`src/rtl/fetch_stage.sv`:
```
// Instruction fetch stage with its IF/ID pipeline register.
// Holds the PC, selects the next PC and hands fetched instructions or bubbles to decode.
module fetch_stage #(
    parameter logic [31:0] RESET_PC = 32'h0000_0000
) (
    input  logic        clk,
    input  logic        reset,
    input  logic        StallF,
    input  logic        StallD,
    input  logic        FlushD,
    input  logic        BranchTakenE,
    input  logic [31:0] ALUResultE,
    input  logic        PCSrcW,
    input  logic [31:0] ResultW,
    input  logic [31:0] InstrF,
    input  logic        ImemReadyF,
    output logic [31:0] PCF,
    output logic [31:0] InstrD,
    output logic [31:0] PCPlus8D,
    output logic        ValidD
);

    logic        redirect;
    logic [31:0] target_raw;
    logic [31:0] target;
    logic        fetch_ok;

    always_comb begin
        redirect   = BranchTakenE | PCSrcW;
        // The EX branch is younger in program order, so it wins over a WB write to R15.
        target_raw = BranchTakenE ? ALUResultE : ResultW;
        target     = {target_raw[31:2], 2'b00};
        fetch_ok   = ~redirect & ~StallF & ImemReadyF;
    end

    always_ff @(posedge clk) begin
        if (reset) begin
            PCF <= RESET_PC;
        end else if (redirect) begin
            PCF <= target;
        end else if (!StallF && ImemReadyF) begin
            PCF <= PCF + 32'd4;
        end
    end

    always_ff @(posedge clk) begin
        if (reset || FlushD) begin
            InstrD   <= '0;
            PCPlus8D <= '0;
            ValidD   <= 1'b0;
        end else if (!StallD) begin
            if (fetch_ok) begin
                InstrD   <= InstrF;
                PCPlus8D <= PCF + 32'd8;
                ValidD   <= 1'b1;
            end else begin
                InstrD   <= '0;
                PCPlus8D <= '0;
                ValidD   <= 1'b0;
            end
        end
    end

endmodule

```
`config.mk`:
```
export PLATFORM = asap7
export DESIGN_NAME = fetch_stage
export DESIGN_NICKNAME = d
export VERILOG_FILES = /design/src/rtl/fetch_stage.sv
export SDC_FILE = /design/constraint.sdc
export NUM_CORES = 1
export LEC_CHECK = 0
export ABC_AREA = 1
export BUFFER_PORTS_ARGS = -buffer_cell BUFx4_ASAP7_75t_R
export CORE_MARGIN = 0.75
export CORE_UTILIZATION = 50
export CORNER = WC
export DETAILED_ROUTE_END_ITERATION = 16
export PLACE_DENSITY = 0.78
export SLEW_MARGIN = 0
export SYNTH_ARGS = -nofsm -noshare
export SYNTH_HDL_FRONTEND = slang
export SYNTH_SLANG_ARGS = --single-unit
export TNS_END_PERCENT = 50
```
`constraint.sdc`:
```
# times in ps, capacitances in fF
create_clock -name clk -period 650 [get_ports clk]
set_input_delay 97.5 -clock clk [delete_from_list [all_inputs] [get_ports clk]]
set_output_delay 97.5 -clock clk [all_outputs]
set_load 0.5 [all_outputs]
```
`asap7_excerpts/config.mk`:
```
# Some lines of asap7/config.mk
# A value set with ?= is a default, which the design's own settings replace.
export DONT_USE_CELLS          = *x1p*_ASAP7* *xp*_ASAP7*
export DONT_USE_CELLS          += SDF* ICG*
export IO_PLACER_H             ?= M4
export IO_PLACER_V             ?= M5
export MIN_ROUTING_LAYER       ?= M2
export MIN_CLK_ROUTING_LAYER   ?= M4
export MAX_ROUTING_LAYER       ?= M7
```
`asap7_excerpts/tech.lef`:
```
# Some lines of asap7/lef/asap7_tech_1x_201209.lef
LAYER M1
  TYPE ROUTING ;
  DIRECTION VERTICAL ;
  PITCH 0.036 ;
  WIDTH 0.018 ;
END M1
LAYER M2
  TYPE ROUTING ;
  DIRECTION HORIZONTAL ;
  WIDTH 0.018 ;
  PITCH 0.045 0.036 ;
END M2
LAYER M3
  TYPE ROUTING ;
  DIRECTION VERTICAL ;
  PITCH 0.036 ;
  WIDTH 0.018 ;
END M3
LAYER M4
  TYPE ROUTING ;
  DIRECTION HORIZONTAL ;
  PITCH 0.048 ;
  WIDTH 0.024 ;
END M4
LAYER M5
  TYPE ROUTING ;
  DIRECTION VERTICAL ;
  PITCH 0.048 ;
  WIDTH 0.024 ;
END M5
LAYER M6
  TYPE ROUTING ;
  DIRECTION HORIZONTAL ;
  PITCH 0.064 ;
  WIDTH 0.032 ;
END M6
LAYER M7
  TYPE ROUTING ;
  DIRECTION VERTICAL ;
  PITCH 0.064 ;
  WIDTH 0.032 ;
  TYPE ROUTING ;
  DIRECTION VERTICAL ;
END M7
# Some lines of asap7/lef/asap7sc7p5t_28_R_1x_220121a.lef
SITE asap7sc7p5t
  CLASS CORE ;
  SIZE 0.054 BY 0.270 ;
END asap7sc7p5t
```
`asap7_excerpts/setRC.tcl`:
```
# Some lines of asap7/setRC.tcl
# Resistance in kohm and capacitance in fF, per um of wire. Final timing uses extracted values instead.
set_layer_rc -layer M2 -resistance 4.62311E-02 -capacitance 1.84542E-01
set_layer_rc -layer M3 -resistance 3.63251E-02 -capacitance 1.53955E-01
set_layer_rc -layer M4 -resistance 2.03083E-02 -capacitance 1.89434E-01
set_layer_rc -layer M5 -resistance 1.93005E-02 -capacitance 1.71593E-01
set_layer_rc -layer M6 -resistance 1.18619E-02 -capacitance 1.76146E-01
set_layer_rc -layer M7 -resistance 1.25311E-02 -capacitance 1.47030E-01
set_wire_rc -signal -resistance 3.23151E-02 -capacitance 1.73323E-01
set_wire_rc -clock -resistance 5.13971E-02 -capacitance 1.44549E-01
```
`asap7_excerpts/cells.lib`:
```
/* An excerpt, not the whole library; the values are those that the flow read. Cells: for some kinds
   of gate, the type with the most total area after synthesis of run 1. It also covers part of the
   worst setup path after layout of run 1. Some of that path's arcs have their delay table, in full.
   Further tables are examples, with their first few index points only. Units and nominal
   conditions, the same in each file, are given once. Other cells, attributes and tables are
   omitted. */
/* asap7/lib/NLDM/asap7sc7p5t_AO_RVT_SS_nldm_211120.lib.gz */
library (asap7sc7p5t_AO_RVT_SS_nldm_211120) {
  delay_model : table_lookup;
  capacitive_load_unit (1,ff);
  leakage_power_unit : "1pW";
  time_unit : "1ps";
  voltage_unit : "1V";
  nom_temperature : 100;
  nom_voltage : 0.63;
  operating_conditions (PVT_0P63V_100C) {
    process : 1;
    temperature : 100;
    voltage : 0.63;
  }
  lu_table_template (delay_template_7x7_x1) {
    variable_1 : input_net_transition;
    variable_2 : total_output_net_capacitance;
  }
  cell (AOI21x1_ASAP7_75t_R) {
    area : 0.11664;
    leakage_power () {
      value : 1808.77;
    }
    pin (Y) {
      direction : output;
      function : "(!A1 * !B) + (!A2 * !B)";
      timing () {
        related_pin : "A2";
        timing_sense : negative_unate;
        timing_type : combinational;
        cell_rise (delay_template_7x7_x1) {
          index_1 ("5, 10, 20, 40, 80, 160, 320");
          index_2 ("0.36, 0.72, 1.44, 2.88, 5.76, 11.52, 23.04");
          values ( \
            "12.5109, 14.838, 19.4455, 28.5967, 46.8341, 83.2848, 156.095", \
            "13.9075, 16.2542, 20.8773, 30.0598, 48.3105, 84.7338, 157.555", \
            "16.424, 18.8221, 23.4439, 32.6812, 50.951, 87.3792, 160.26", \
            "19.9613, 22.8421, 28.1972, 37.7186, 55.9967, 92.5412, 165.263", \
            "24.6821, 28.2825, 34.9589, 46.445, 66.3129, 102.806, 175.137", \
            "30.551, 35.4307, 43.721, 58.2718, 82.5245, 122.307, 196.061", \
            "38.846, 44.9548, 55.9164, 74.4732, 104.993, 154.73, 236.706" \
          );
        }
      }
    }
    pin (A1) {
      direction : input;
      capacitance : 1.02945;
    }
    pin (A2) {
      direction : input;
      capacitance : 0.885352;
    }
    pin (B) {
      direction : input;
      capacitance : 1.06635;
    }
  }
}
/* asap7/lib/NLDM/asap7sc7p5t_SEQ_RVT_SS_nldm_220123.lib */
library (asap7sc7p5t_SEQ_RVT_SS_nldm_220123) {
  lu_table_template (delay_template_7x7) {
    variable_1 : input_net_transition;
    variable_2 : total_output_net_capacitance;
  }
  power_lut_template (passive_power_template_7x1) {
    variable_1 : input_transition_time;
  }
  cell (DFFHQNx1_ASAP7_75t_R) {
    area : 0.2916;
    leakage_power () {
      value : 3148.24;
    }
    pin (QN) {
      direction : output;
      function : "IQN";
      timing () {
        related_pin : "CLK";
        timing_sense : non_unate;
        timing_type : rising_edge;
        cell_rise (delay_template_7x7) {
          index_1 ("5, 10, 20, 40, 80, 160, 320");
          index_2 ("0.72, 1.44, 2.88, 5.76, 11.52, 23.04, 46.08");
          values ( \
            "68.8935, 76.5347, 89.0468, 110.158, 148.157, 222.098, 369.315", \
            "70.7005, 78.3365, 90.8545, 111.962, 149.964, 223.905, 371.122", \
            "74.3807, 82.0118, 94.5251, 115.641, 153.635, 227.579, 374.803", \
            "81.1795, 88.81, 101.323, 122.435, 160.434, 234.392, 381.591", \
            "91.51, 99.1698, 111.686, 132.8, 170.79, 244.732, 391.961", \
            "106.218, 113.873, 126.389, 147.51, 185.513, 259.439, 406.666", \
            "126.752, 134.408, 146.944, 168.06, 206.058, 280.033, 427.459" \
          );
        }
      }
    }
    pin (CLK) {
      direction : input;
      capacitance : 0.446638;
      internal_power () {
        when : "(!D * !QN)";
        fall_power (passive_power_template_7x1) {
          index_1 ("5, 10");
          values ( \
            "0.451302, 0.449199" \
          );
        }
      }
    }
    pin (D) {
      direction : input;
      capacitance : 0.524726;
    }
    ff (IQN,IQNN) {
      clocked_on : "CLK";
      next_state : "!D";
    }
  }
}
/* asap7/lib/NLDM/asap7sc7p5t_SIMPLE_RVT_SS_nldm_211120.lib.gz */
library (asap7sc7p5t_SIMPLE_RVT_SS_nldm_211120) {
  lu_table_template (delay_template_7x7_x1) {
    variable_1 : input_net_transition;
    variable_2 : total_output_net_capacitance;
  }
  power_lut_template (power_template_7x7_x1) {
    variable_1 : input_transition_time;
    variable_2 : total_output_net_capacitance;
  }
  cell (NAND2x1_ASAP7_75t_R) {
    area : 0.08748;
    leakage_power () {
      value : 1019.9;
    }
    pin (Y) {
      direction : output;
      function : "(!A) + (!B)";
      timing () {
        related_pin : "A";
        timing_sense : negative_unate;
        timing_type : combinational;
        cell_fall (delay_template_7x7_x1) {
          index_1 ("5, 10, 20, 40, 80, 160, 320");
          index_2 ("0.72, 1.44, 2.88, 5.76, 11.52, 23.04, 46.08");
          values ( \
            "10.402, 13.6025, 19.934, 32.554, 57.7606, 108.158, 208.919", \
            "12.0322, 15.2586, 21.6163, 34.2424, 59.4611, 109.865, 210.637", \
            "14.6827, 18.1063, 24.5065, 37.1576, 62.3612, 112.783, 213.525", \
            "18.3263, 22.4295, 29.7093, 42.6, 67.7948, 118.3, 218.948", \
            "23.3257, 28.7459, 37.6811, 52.6073, 78.271, 128.941, 229.611", \
            "28.8695, 36.6375, 48.7152, 67.6634, 98.083, 150.588, 250.867", \
            "33.6787, 45.0014, 62.3365, 88.6727, 127.749, 188.975, 294.827" \
          );
        }
      }
      internal_power () {
        related_pin : "B";
        rise_power (power_template_7x7_x1) {
          index_1 ("5, 10");
          index_2 ("0.72, 1.44");
          values ( \
            "0.154834, 0.159677", \
            "0.148475, 0.154539" \
          );
        }
      }
    }
    pin (A) {
      direction : input;
      capacitance : 0.924899;
    }
    pin (B) {
      direction : input;
      capacitance : 0.924444;
    }
  }
}
```
-- Yosys cells after proc, flatten, opt, wreduce, memory -nomap -nowiden
Index checks and enable logic that the tools add are counted.
- add/subtract/negate cells: 2
- reduce and logical (&&, ||, !) cells: 5
- multiplexer cells: 6
- bitwise gates (word level): 5
- operators with widths (operator ; number):
    two-way mux 32 bit ; 5
    adder 32 x 3 -> 32 bit, second input constant ; 1
    adder 32 x 4 -> 32 bit, second input constant ; 1
    AND 1 bit ; 2
    inverter 1 bit ; 2
    nonzero test 2 bit ; 1
    OR reduction 2 bit ; 1
    logical AND 1 bit ; 1
    logical NOT 1 bit ; 1
    logical OR 1 bit ; 1
    two-way mux 1 bit ; 1
    bitwise OR 1 bit ; 1
- input bits: 104
- register bits after elaboration: 97
- logic and storage cells: 23

-- Depth between registers and ports, before layout
Gate-level depths: netlist of run 1.
- depth in word-level cells: 5
- mapped depth: 10
- mapped depth without buffers: 9

-- Worst setup path before layout of run 1
Ideal clock, no wire load.
- kind: register to register
- start point: reg PCF[3]
- end point: reg PCPlus8D[13]
- cell stages (with the launch flop): 8
- clock period less this slack: 394.0 ps
- library setup time: 29.9 ps
- setup slack: 256.0 ps
- required time: 620.1 ps
- arrival: 364.1 ps
- path buffers: 0
- path through: DFFHQNx1 NOR2x2 NAND2x2 NOR2x2 AND2x4 XOR2x2 NAND2x1 AOI21x1
- word-level cells in the longest chain between the ends: 2
- ends and longest elaborated chain (element ; RTL line ; source):
    from (decl) ; 17 ; output logic [31:0] PCF,
    from (signal assigned) ; 40 ; PCF <= target;
    from (signal assigned) ; 42 ; PCF <= PCF + 32'd4;
    adder 32 x 4 -> 32 bit ; 54 ; PCPlus8D <= PCF + 32'd8;
    two-way mux 32 bit ; 52 ; if (fetch_ok) begin
    to (signal assigned) ; 54 ;
    to (decl) ; 19 ; output logic [31:0] PCPlus8D,
Every way passes these cells.
A chain may end at the register's enable or synchronous reset.

-- Worst setup path after layout of run 1
- start point: reg PCF[18]
- end point: reg PCPlus8D[30]
Same word-level chain as after synthesis.

-- Use of the excerpt's cells after synthesis of run 1
- cells by type (cell type ; number ; area of all instances (µm²)):
    DFFHQNx1 ; 93 ; 27.119
    NAND2x1 ; 102 ; 8.923
    AOI21x1 ; 65 ; 7.582
    other types (27) ; 470 ; 43.711
    all cells ; 730 ; 87.334

-- Worst setup path after layout of run 1, arc by arc
With extracted wires. A load is pins plus wire; the timer also models wire resistance, so a delay can differ from the table's value at that load.
- kind: register to register
- launch clock arrival: 97.4 ps
- arcs (cell type ; pins ; transitions ; wire delay to the input (ps) ; input transition (ps) ; fanout ; load capacitance (fF) ; cell delay (ps) ; output arrival (ps)):
    DFFHQNx1 ; CLK to QN ; rise to rise ; 0.0 ; 45.8 ; 6 ; 7.46 ; 134.7 ; 232.1
    NOR2x2 ; A to Y ; rise to fall ; 1.2 ; 124.5 ; 3 ; 3.75 ; 50.7 ; 284.0
    NAND2x2 ; A to Y ; fall to rise ; 0.3 ; 51.4 ; 5 ; 5.78 ; 45.9 ; 330.2
    NOR2x2 ; A to Y ; rise to fall ; 0.7 ; 57.8 ; 6 ; 6.18 ; 42.6 ; 373.5
    NAND2x1 ; A to Y ; fall to rise ; 0.4 ; 47.4 ; 4 ; 4.78 ; 56.6 ; 430.5
    OA21x2 ; A1 to Y ; rise to rise ; 0.5 ; 83.4 ; 1 ; 1.05 ; 51.1 ; 482.1
    NAND2x1 ; A to Y ; rise to fall ; 0.1 ; 18.3 ; 1 ; 1.36 ; 17.2 ; 499.3
    AOI21x1 ; A2 to Y ; fall to rise ; 0.2 ; 19.4 ; 1 ; 0.60 ; 17.9 ; 517.4
- arrival: 517.4 ps
- required time: 717.5 ps
- setup slack: 200.1 ps

==> impl_metrics.yaml, run 1 <==
pwr:
  ir_drop_mv: 1.12
  pwr-share-seq_pct: 52.6
  share_clk_of_total_power_pct: 27.9
  pwr-share-comb_pct: 19.5
  cellLeakagePower_nw: 1410
  power-per-cell-area_mw_per_mm2: 2510
  intPower_w: 0.000192
  p_sw_share_pct: 29.0
  total_switching_power_w: 0.0000790
drt:
  m3_length_um: 926
  route.m4.wl_um: 202
  drt-pass1-iter-count: 6
  route.antenna.remaining_nets: 0
  viasPerCell: 6.86
  drc: 0
  wl_per_cell_um: 2.01
  initialDrtViolationCount: 156
  final_routed_wirelength_across_all_metal_layers_um: 2010
  detailroute.via_count: 6831
  wl_m2_um: 772
logic_synthesis:
  yosys_warns: 1
  synth.distinct_cells: 30
  netlist_top_cells_area: "DFFHQNx1 31%, NAND2x1 10%, AOI21x1 8.7%"
  synth_most_common_cell: "INVx1"
  synth_top_area_share_pct: 31.1
  post_synth_inst_count: 730
  syn-cell-area_um2: 87.3
  async_flop_share_pct: 0
  most_instantiated_flip_flop_cell_in_the_synthesis_netlist: "DFFHQNx1"
  synth_area_leader_cell: "DFFHQNx1"
  avgSynthCellArea_um2: 0.120
  yosys-top-cells-count: "112 x INVx1, 102 x NAND2x1, 93 x DFFHQNx1, 65 x AOI21x1, 50 x NOR2x1"
  synth-seq-area-share_pct: 31.1
  synth.ff_latch_count: 93
min_path:
  timing.hold.worst_endpoint: "PCF[7]$_SDFFE_PP0P_"
  worstHoldStart: "ALUResultE[7]"
  worstHoldPathType: "primary input to flip-flop"
  hold_depth: 3
global_routing:
  grt_pass1_wl_um: 3140
  pin_count_of_the_biggest_net_entering_global_routing: 48
  first_global_vias: 6623
  grt-ovfl-total: 0
  global_routing_usage_summed_across_all_routing_layers_pct: 11.3
job:
  cap_violations: 0
setup_path:
  worstReg2RegStart: "PCF[18]$_SDFFE_PP0P_"
  worst-path-max-fanout: 6
  worstPathBufferInverterCount: 0
  path_class: "flip-flop to flip-flop"
  critPathTopFamily: "simple AND/OR/NAND/NOR gates"
  setup.reg_to_reg.worst_slack_ps: 200
  r2r_endpoint: "PCPlus8D[30]$_SDFFE_PP0N_"
  worst_setup_path_end_kind: "flip-flop"
  max_stage_delay_ps: 135
  crit_arrival_ps: 517
  worstPathCellList: "NOR2x2 > NAND2x2 > NOR2x2 > NAND2x1 > OA21x2 > NAND2x1 > AOI21x1"
  rr_worst_depth: 7
  cp_slowest_cell: "DFFHQNx1"
  cp-start-kind: "flip-flop"
  critical_path_required_ps: 718
sta:
  worstMarginPinSlew_ps: 279
  finalMaxSlewViolations: 0
  hold_viol_final: 0
  timing.slew.headroom_pct: 12.8
  grt_setup_unrepaired: "false"
  setup_viol: 0
  fin_skew_ps: 8.56
  period_utilisation_layout_pct: 69.2
  max_freq_ghz: 2.22
  setup_tns_ps: 0
  whs_ps: 39.2
  post-route-min-period_ps: 450
clock_tree:
  tritoncts: "built"
  clock_latency_ps: 97
  setup_buffers_after_cts: 0
  clock_tree.buffer_depth: 2
  clock_pin_transition_on_the_worst_setup_and_hold_timing_paths_ps: 46
  cts_made_buffers: 9
  cts_sinks: 93
  number_of_h_tree_levels: 3
  post_cts_resize_count: 0
  cts_hold_repair.buffers: 0
  clk_root_buffer_cell: "BUFx4"
cells_and_area:
  antenna_cells: 0
  final-seq-area_um2: 27.1
  finish.utilization_pct: 63.6
  drive_gt1_share_pct: 32.7
  fin_nets: 999
  fillCellCount: 951
  footprint_of_the_multi_input_gates_um2: 51.2
  syn_to_layout_area_delta_pct: 24.3
floorplanning:
  io_pins: 201
  floorplan.die_area_um2: 217
  effective_utilization_at_floorplan_pct: 51.1
  std_cell_rows: 48
  die_h_um: 14.7
  std_cell_core_area_um2: 171
  die_x_um: 14.7
placed_design:
  dp_hpwl_um: 1630
  place.port_buffers: 192
  gpl.final_weighted_congestion: 0.623
run_status:
  status: "complete, no violations"
==> cells by family after synthesis <==
family | count (synthesis) | share of synthesized area (%)
AO/OA/AOI/OAI | 207 | 28.4
XOR/XNOR | 5 | 0.935
buffers and inverters | 164 | 10.3
flip-flops | 93 | 31.1
other | 1 | 0.0501
AND/OR/NAND/NOR | 260 | 29.3
==> power groups by stage <==
stage                     registers [W]  clock network, W   logic, W
final                          0.000144         0.0000762  0.0000531
after floorplan                0.000147                 0  0.0000343
after global routing           0.000144         0.0000808  0.0000556
after detailed placement       0.000149                 0  0.0000531
after global placement         0.000149                 0  0.0000525
after CTS                      0.000143         0.0000766  0.0000533
==> cell usage in the layout (no fill, tap or decap), types with 13 or more instances in the layout <==
cell / count
AND3x1: 38
OA21x2: 25
NAND2x1: 102
AOI21x1: 65
NOR2x1: 50
INVx1: 110
AO21x1: 33
BUFx4: 201
OAI21x1: 19
AND2x2: 13
AO22x1: 40
DFFHQNx1: 93
NOR2x2: 13
==> worst min-delay path, cell delays in order <==
cell	delay, ps
BUFx4	34
AOI22x1	16
AOI21x1	14
==> layer usage <==
metal,track usage [%],up-vias,share of wire (%)
M5,3.94,0,5.2
M4,3.09,133,10
M3,21.9,444,46
M1,-,2703,-
M6,0,0,0
M7,0,-,0
M2,26.4,3551,39
==> state kept, by name, indices dropped and copies added (netlist names) <==
signal and count:
PCPlus8D 30, InstrD 32, PCF 30, ValidD 1
==> per-stage QoR <==
| stage | setup slack (ps) | std cells | cell area [µm²] | total power [W] |
|---|---|---|---|---|
| 2_1_floorplan | 256 | 733 | 87.5 | 0.000181 |
| 3_3_place_gp | 150 | 980 | 107 | 0.000202 |
| 3_5_place_dp | 144 | 980 | 107 | 0.000202 |
| 4_1_cts | 206 | 996 | 109 | 0.000273 |
| 5_1_grt | 186 | 996 | 109 | 0.000280 |
| 6_report | 200 | 996 | 109 | 0.000273 |
==> final cells by class <==
| cell class | instances | share of cell area, % |
|---|---|---|
| Sequential cell | 93 | 25.0 |
| Clock buffer | 11 | 1.06 |
| Inverter | 116 | 4.76 |
| Timing Repair Buffer | 199 | 18.6 |
| Clock inverter | 5 | 0.658 |
| Tie cell | 4 | 0.161 |
| Multi-Input combinational cell | 472 | 47.2 |
| Tap cell | 96 | 2.58 |
==> worst max path at each step <==
stage / startpoint / to / slack (ps) / cells past startpoint
final: PCF[18]$_SDFFE_PP0P_ / PCPlus8D[30]$_SDFFE_PP0N_ / 200 / 7
after global routing: PCF[7]$_SDFFE_PP0P_ / PCF[9]$_SDFFE_PP0P_ / 186 / 7
after CTS: PCF[7]$_SDFFE_PP0P_ / PCF[9]$_SDFFE_PP0P_ / 206 / 7
after detailed placement: BranchTakenE / PCF[4]$_SDFFE_PP0P_ / 144 / 7
after global placement: BranchTakenE / PCF[4]$_SDFFE_PP0P_ / 150 / 7
after floorplan: PCF[3]$_SDFFE_PP0P_ / PCPlus8D[13]$_SDFFE_PP0N_ / 256 / 7
(Power assumes the default switching activity.)
==> run 2: changes to the inputs <==
ABC_AREA = 0   (was 1)
CORE_UTILIZATION = 48   (was 50)
PLACE_DENSITY = 0.79   (was 0.78)
clock period = 410 ps   (was 650 ps; I/O delays follow)
==> run 2 against run 1 <==
Net effect: the flow now finishes with violations (negative setup slack); sequential share of layout area increased by 0.27 points; core utilization increased by 2.0 points; register-to-register slack got worse by 250 ps; flip-flop and latch count unchanged; sequential power increased by 53%; non-clock buffer count increased by 94; synthesized cell count decreased by 5.3%; via count increased by 7.8%; final cell count increased by 2.2%; first-iteration DRC count increased by 45%; critical path type unchanged; critical endpoint is now PCF[19]$_SDFFE_PP0P_; largest power group unchanged.
==> impl_metrics.yaml, run 2 <==
logic_synthesis:
  async_flop_share_pct: 0
  post_synth_inst_count: 691
  synth_most_common_cell: "INVx1"
  synth.distinct_cells: 30
  synth-seq-area-share_pct: 33.8
  yosys-top-cells-count: "100 x INVx1, 93 x DFFHQNx1, 73 x BUFx2, 68 x AND3x1, 60 x AND2x2"
  yosys_warns: 1
  syn-cell-area_um2: 80.2
  synth_area_leader_cell: "DFFHQNx1"
  synth.ff_latch_count: 93
  netlist_top_cells_area: "DFFHQNx1 34%, AND3x1 7.4%, BUFx2 6.6%"
  most_instantiated_flip_flop_cell_in_the_synthesis_netlist: "DFFHQNx1"
  avgSynthCellArea_um2: 0.116
  synth_top_area_share_pct: 33.8
placed_design:
  dp_worst_setup_slack_ps: -48.9
  numPlacedInstances: 992
  dp_hpwl_um: 1700
  gpl.final_weighted_congestion: 0.627
  place.port_buffers: 192
sta:
  worstMarginPinSlew_ps: 193
  finalWorstSetupSlack_ps: -51.4
  setup_viol: 45
  grt_setup_unrepaired: "true"
  finalMaxSlewViolations: 0
  timing.slew.headroom_pct: 39.8
  hold_viol_final: 0
  max_freq_ghz: 2.17
  fin_skew_ps: 7.57
  whs_ps: 12.1
  period_utilisation_layout_pct: 113
  post-route-min-period_ps: 461
floorplanning:
  std_cell_core_area_um2: 164
  effective_utilization_at_floorplan_pct: 49.0
  floorplan.die_area_um2: 208
  die_x_um: 14.4
  die_h_um: 14.4
  std_cell_rows: 47
  io_pins: 201
cells_and_area:
  fillCellCount: 828
  drive_gt1_share_pct: 46.4
  fin_nets: 1024
  final_common_cell: "BUFx4"
  largest_register_ffs: 32
  layout.cells.most_common_list: "201 x BUFx4, 98 x INVx1, 93 x DFFHQNx1"
  finalNonFillerCells: 1018
  syn_to_layout_area_delta_pct: 33.8
  largest_registers_ranked_by_flip_flop_count: "InstrD (32), PCF (30), PCPlus8D (30)"
  largest_reg_by_ff_count: "InstrD"
  antenna_cells: 0
global_routing:
  global_route.usage.m4_pct: 3.86
  grt_pass1_wl_um: 3380
  first_global_vias: 6844
  use_m2_pct: 28.0
  pin_count_of_the_biggest_net_entering_global_routing: 59
  grt_use_m3_pct: 25.0
  grt_busiest_layer: "M2"
  global_routing_usage_summed_across_all_routing_layers_pct: 12.3
  grt-ovfl-total: 0
job:
  cap_violations: 0
setup_path:
  worst-path-max-fanout: 4
  path_class: "flip-flop to flip-flop"
  crit_arrival_ps: 532
  cp-start-kind: "flip-flop"
  critical_path_required_ps: 481
  worst_setup_path_end_kind: "flip-flop"
clock_tree:
  clock_pin_transition_on_the_worst_setup_and_hold_timing_paths_ps: 42
  number_of_h_tree_levels: 3
  cts_made_buffers: 9
  clock_tree.buffer_depth: 2
  clk_root_buffer_cell: "BUFx4"
  cts_hold_repair.buffers: 0
  clock_latency_ps: 95
  tritoncts: "built"
  cts_sinks: 93
drt:
  route.antenna.remaining_nets: 0
  detailroute.via_count: 7362
  initialDrtViolationCount: 226
  drt-pass1-iter-count: 6
  drc: 0
  wl_per_cell_um: 2.09
  final_routed_wirelength_across_all_metal_layers_um: 2130
  viasPerCell: 7.23
pwr:
  cellLeakagePower_nw: 1620
  ir_drop_mv: 1.91
  power-per-cell-area_mw_per_mm2: 4260
run_status:
  status: "complete, but fails checks"
  failing_checks: "negative setup slack"
min_path:
  worstHoldPathType: "primary input to flip-flop"
==> run 2: cell count changes after synthesis, sizes merged, moves of 27 or more <==
cell,delta
AND3,+30
AO22,-37
OR4,+30
AOI21,-60
AND2,+44
AO32,+27
NOR2,-53
NAND2,-89
BUF,+30
==> run 2: path summary, 6_finish.rpt <==
kind / cells after the start / end / slack [ps] / from
max: 6 / PCF[19]$_SDFFE_PP0P_ / -51 / PCF[5]$_SDFFE_PP0P_
min: 2 / PCF[6]$_SDFFE_PP0P_ / 12 / reset
max reg2reg: 6 / PCF[19]$_SDFFE_PP0P_ / -51 / PCF[5]$_SDFFE_PP0P_
min reg2reg: 2 / PCPlus8D[26]$_SDFFE_PP0N_ / 96 / PCPlus8D[26]$_SDFFE_PP0N_
==> run 2: per-stage QoR <==
step / power [W] / cell area, µm² / utilization, % / setup TNS (ps)
2_1_floorplan: 0.000281 / 80.6 / - / -1001
3_3_place_gp: 0.000320 / 104 / 63.5 / -770
3_5_place_dp: 0.000321 / 104 / 63.5 / -1027
4_1_cts: 0.000457 / 107 / 65.3 / -1041
5_1_grt: 0.000468 / 107 / 65.5 / -1313
6_report: 0.000457 / 107 / 65.5 / -1071
==> run 2: critical path: stages, from the launching register on <==
cell	delay, ps
DFFHQNx1	88
OR5x1	96
BUFx3	42
OR4x1	72
OR4x1	74
AO21x1	39
AOI221x1	25
==> run 2: layer usage <==
metal / routed length [µm] / share of wire (%)
M2: 779 / 37
M3: 1010 / 47
M5: 61 / 2.9
M6: 0 / 0
M4: 282 / 13
M7: 0 / 0
==> run 2: layout make-up <==
cell class,count,area (µm²),area share [%]
Multi-Input combinational cell,419,42.8,39.8
Timing Repair Buffer,293,28.0,26.1
Sequential cell,93,27.1,25.3
Inverter,100,4.43,4.13
Tap cell,94,2.74,2.55
Clock buffer,14,2.00,1.86
Tie cell,4,0.175,0.163
Clock inverter,1,0.0729,0.0679
==> run 2: logic make-up (layout without fill, tap and decap cells) <==
group,count (synthesis),count (layout),share of synthesized area (%)
xor+xnor,9,9,1.82
other cells,1,4,0.0545
flops,93,93,33.8
compound gates,168,168,23.9
buf+inv,178,408,12.9
simple gates,242,242,27.5
==> run 2: report_power, final <==
group	internal, W	switching, W
Sequential	0.000216	0.00000419
Combinational	0.0000531	0.0000400
Clock	0.0000737	0.0000689
==> run 2: repair_timing <==
item / 4_1_cts / 5_1_grt
setup buffers: 7 / 4
resized for setup: 16 / 5
gates cloned: 0 / 0
pin swaps: 29 / 14
endpoints found under the setup margin: 41 / 48
==> run 3: changes to the inputs <==
ABC_AREA = 1   (was 0)
CORE_UTILIZATION = 49   (was 48)
PLACE_DENSITY = 0.8   (was 0.79)
RECOVER_POWER = 25   (was default)
==> run 3 against run 2 <==
Net effect: the run now ends clean; maximum frequency rose by 14%; die area rose by 6.0%; combinational power rose by 1%; critical path depth rose by 2; critical endpoint is now PCF[22]$_SDFFE_PP0P_; largest cell class unchanged; highest routed layer unchanged.
==> impl_metrics.yaml, run 3 (synthesized netlist as in run 1, its figures left out) <==
sta:
  timing.slew.headroom_pct: 37.3
  fin_skew_ps: 8.51
  grt_setup_unrepaired: "true"
  hold_viol_final: 0
  finalMaxSlewViolations: 0
  period_utilisation_layout_pct: 98.5
  max_freq_ghz: 2.48
  setup_viol: 0
  setup_tns_ps: 0
  post-route-min-period_ps: 404
  whs_ps: 4.02
  worstMarginPinSlew_ps: 201
global_routing:
  pin_count_of_the_biggest_net_entering_global_routing: 64
  grt-ovfl-total: 0
  first_global_vias: 6467
  grt_pass1_wl_um: 3180
  global_routing_usage_summed_across_all_routing_layers_pct: 11.1
clock_tree:
  clock_pin_transition_on_the_worst_setup_and_hold_timing_paths_ps: 49
  tritoncts: "built"
  clk_root_buffer_cell: "BUFx4"
  cts_sinks: 93
  clock_latency_ps: 102
  clock_tree.buffer_depth: 2
  cts_made_buffers: 9
  number_of_h_tree_levels: 3
cells_and_area:
  largest_reg_by_ff_count: "InstrD"
  antenna_cells: 0
  largest_registers_ranked_by_flip_flop_count: "InstrD (32), PCF (30), PCPlus8D (30)"
  final_common_cell: "BUFx4"
  largest_register_ffs: 32
  fin_nets: 1062
  syn_to_layout_area_delta_pct: 31.3
  layout.cells.most_common_list: "201 x BUFx4, 110 x INVx1, 99 x NAND2x1"
  drive_gt1_share_pct: 37.5
  fillCellCount: 978
drt:
  drt-pass1-iter-count: 3
  viasPerCell: 6.61
  wl_per_cell_um: 1.91
  initialDrtViolationCount: 156
  m3_length_um: 900
  detailroute.via_count: 7014
  drc: 0
  wl_m2_um: 829
  route.m4.wl_um: 189
  route.antenna.remaining_nets: 0
  final_routed_wirelength_across_all_metal_layers_um: 2030
placed_design:
  place.port_buffers: 192
  dp_hpwl_um: 1610
  gpl.final_weighted_congestion: 0.603
run_status:
  status: "complete, no violations"
floorplanning:
  std_cell_core_area_um2: 176
  effective_utilization_at_floorplan_pct: 49.5
  std_cell_rows: 49
  io_pins: 201
  die_h_um: 14.9
  die_x_um: 14.9
  floorplan.die_area_um2: 221
pwr:
  cellLeakagePower_nw: 1500
  power-per-cell-area_mw_per_mm2: 3950
  ir_drop_mv: 1.55
setup_path:
  worst-path-max-fanout: 5
  cp-startpoint: "PCF[3]$_SDFFE_PP0P_"
  crit_arrival_ps: 481
  critical_path_required_ps: 487
  worst_setup_path_end_kind: "flip-flop"
  path_class: "flip-flop to flip-flop"
  rr_worst_depth: 8
  worstReg2RegStart: "PCF[3]$_SDFFE_PP0P_"
  r2r_endpoint: "PCF[22]$_SDFFE_PP0P_"
  setup.reg_to_reg.worst_slack_ps: 6
  cp-start-kind: "flip-flop"
job:
  cap_violations: 0
min_path:
  worstHoldPathType: "primary input to flip-flop"
  timing.hold.worst_endpoint: "PCF[20]$_SDFFE_PP0P_"
  worstHoldStart: "ResultW[20]"
  hold_depth: 3
==> run 3: cell count changes in the layout (fill, tap and decap cells not counted), moves of 13 or more <==
cell / before / now
AO32x1: 27 / 0
AOI21x1: 5 / 65
AO21x1: 51 / 33
AO221x1: 21 / 0
NAND2x1: 24 / 99
NOR2x2: 1 / 14
BUFx3: 29 / 1
OR3x1: 26 / 9
AO22x1: 3 / 40
AND2x2: 60 / 13
NAND2x2: 0 / 14
AND3x1: 68 / 38
NOR2x1: 9 / 49
OR4x1: 28 / 0
==> run 3: cell type report <==
cell class / count / area (µm²) / area share [%]
multi-input combinational: 472 / 51.5 / 44.9
sequential: 93 / 27.1 / 23.6
timing repair buffer: 262 / 25.1 / 21.9
inverter: 116 / 5.16 / 4.50
tap: 98 / 2.86 / 2.49
clock inverter: 7 / 1.92 / 1.68
clock buffer: 9 / 0.919 / 0.801
tie: 4 / 0.175 / 0.153
==> run 3: power by group <==
| part | switching (W) | internal, W |
|---|---|---|
| sequential | 0.00000778 | 0.000216 |
| combinational | 0.0000430 | 0.0000510 |
| clock | 0.0000892 | 0.0000439 |
| total | 0.000140 | 0.000311 |
==> run 3: worst max-delay path: stages, from the launching register on <==
cell,delay [ps]
DFFHQNx1,115
NOR2x1,50
NAND2x1,34
BUFx2,40
NOR3x1,39
NAND2x1,36
NAND2x1,26
NAND2x1,20
AOI21x1,19
==> run 3: through the flow <==
step / worst slack [ps] / instance area (µm²) / total power [W] / util, % / std cells
5_1_grt: -8.84 / 115 / 0.000466 / 65.0 / 1061
2_1_floorplan: 16.0 / 87.5 / 0.000286 / - / 733
3_5_place_dp: 3.89 / 110 / 0.000325 / 62.1 / 1017
4_1_cts: 0.787 / 113 / 0.000451 / 64.1 / 1041
3_3_place_gp: 6.45 / 110 / 0.000325 / 62.1 / 1017
6_report: 6.03 / 115 / 0.000453 / 65.0 / 1061
==> run 3: worst max path at each step <==
stage,end,slack (ps),depth (start not counted)
global placement,PCPlus8D[13]$_SDFFE_PP0N_,6,7
detailed placement,PCPlus8D[13]$_SDFFE_PP0N_,4,7
finish,PCF[22]$_SDFFE_PP0P_,6,8
global route,PCF[22]$_SDFFE_PP0P_,-9,8
CTS,PCPlus8D[13]$_SDFFE_PP0N_,0.8,7
floorplan,PCPlus8D[13]$_SDFFE_PP0N_,16,7
==> run 3: layer usage <==
layer | track usage, % | share of wire, % | vias up
M1 | - | - | 2829
M2 | 27.1 | 41 | 3640
M3 | 20.1 | 44 | 413
M4 | 2.78 | 9.3 | 132
M5 | 4.54 | 5.4 | 0
M6 | 0 | 0 | 0
M7 | 0 | 0 | -
==> run 3: repair_timing <==
item,4_1_cts,5_1_grt
setup buffers,1,10
endpoints found under the hold margin,6,9
pin swaps,0,4
hold buffers,7,10
setup endpoints to repair,2,20
gates resized for setup,0,5
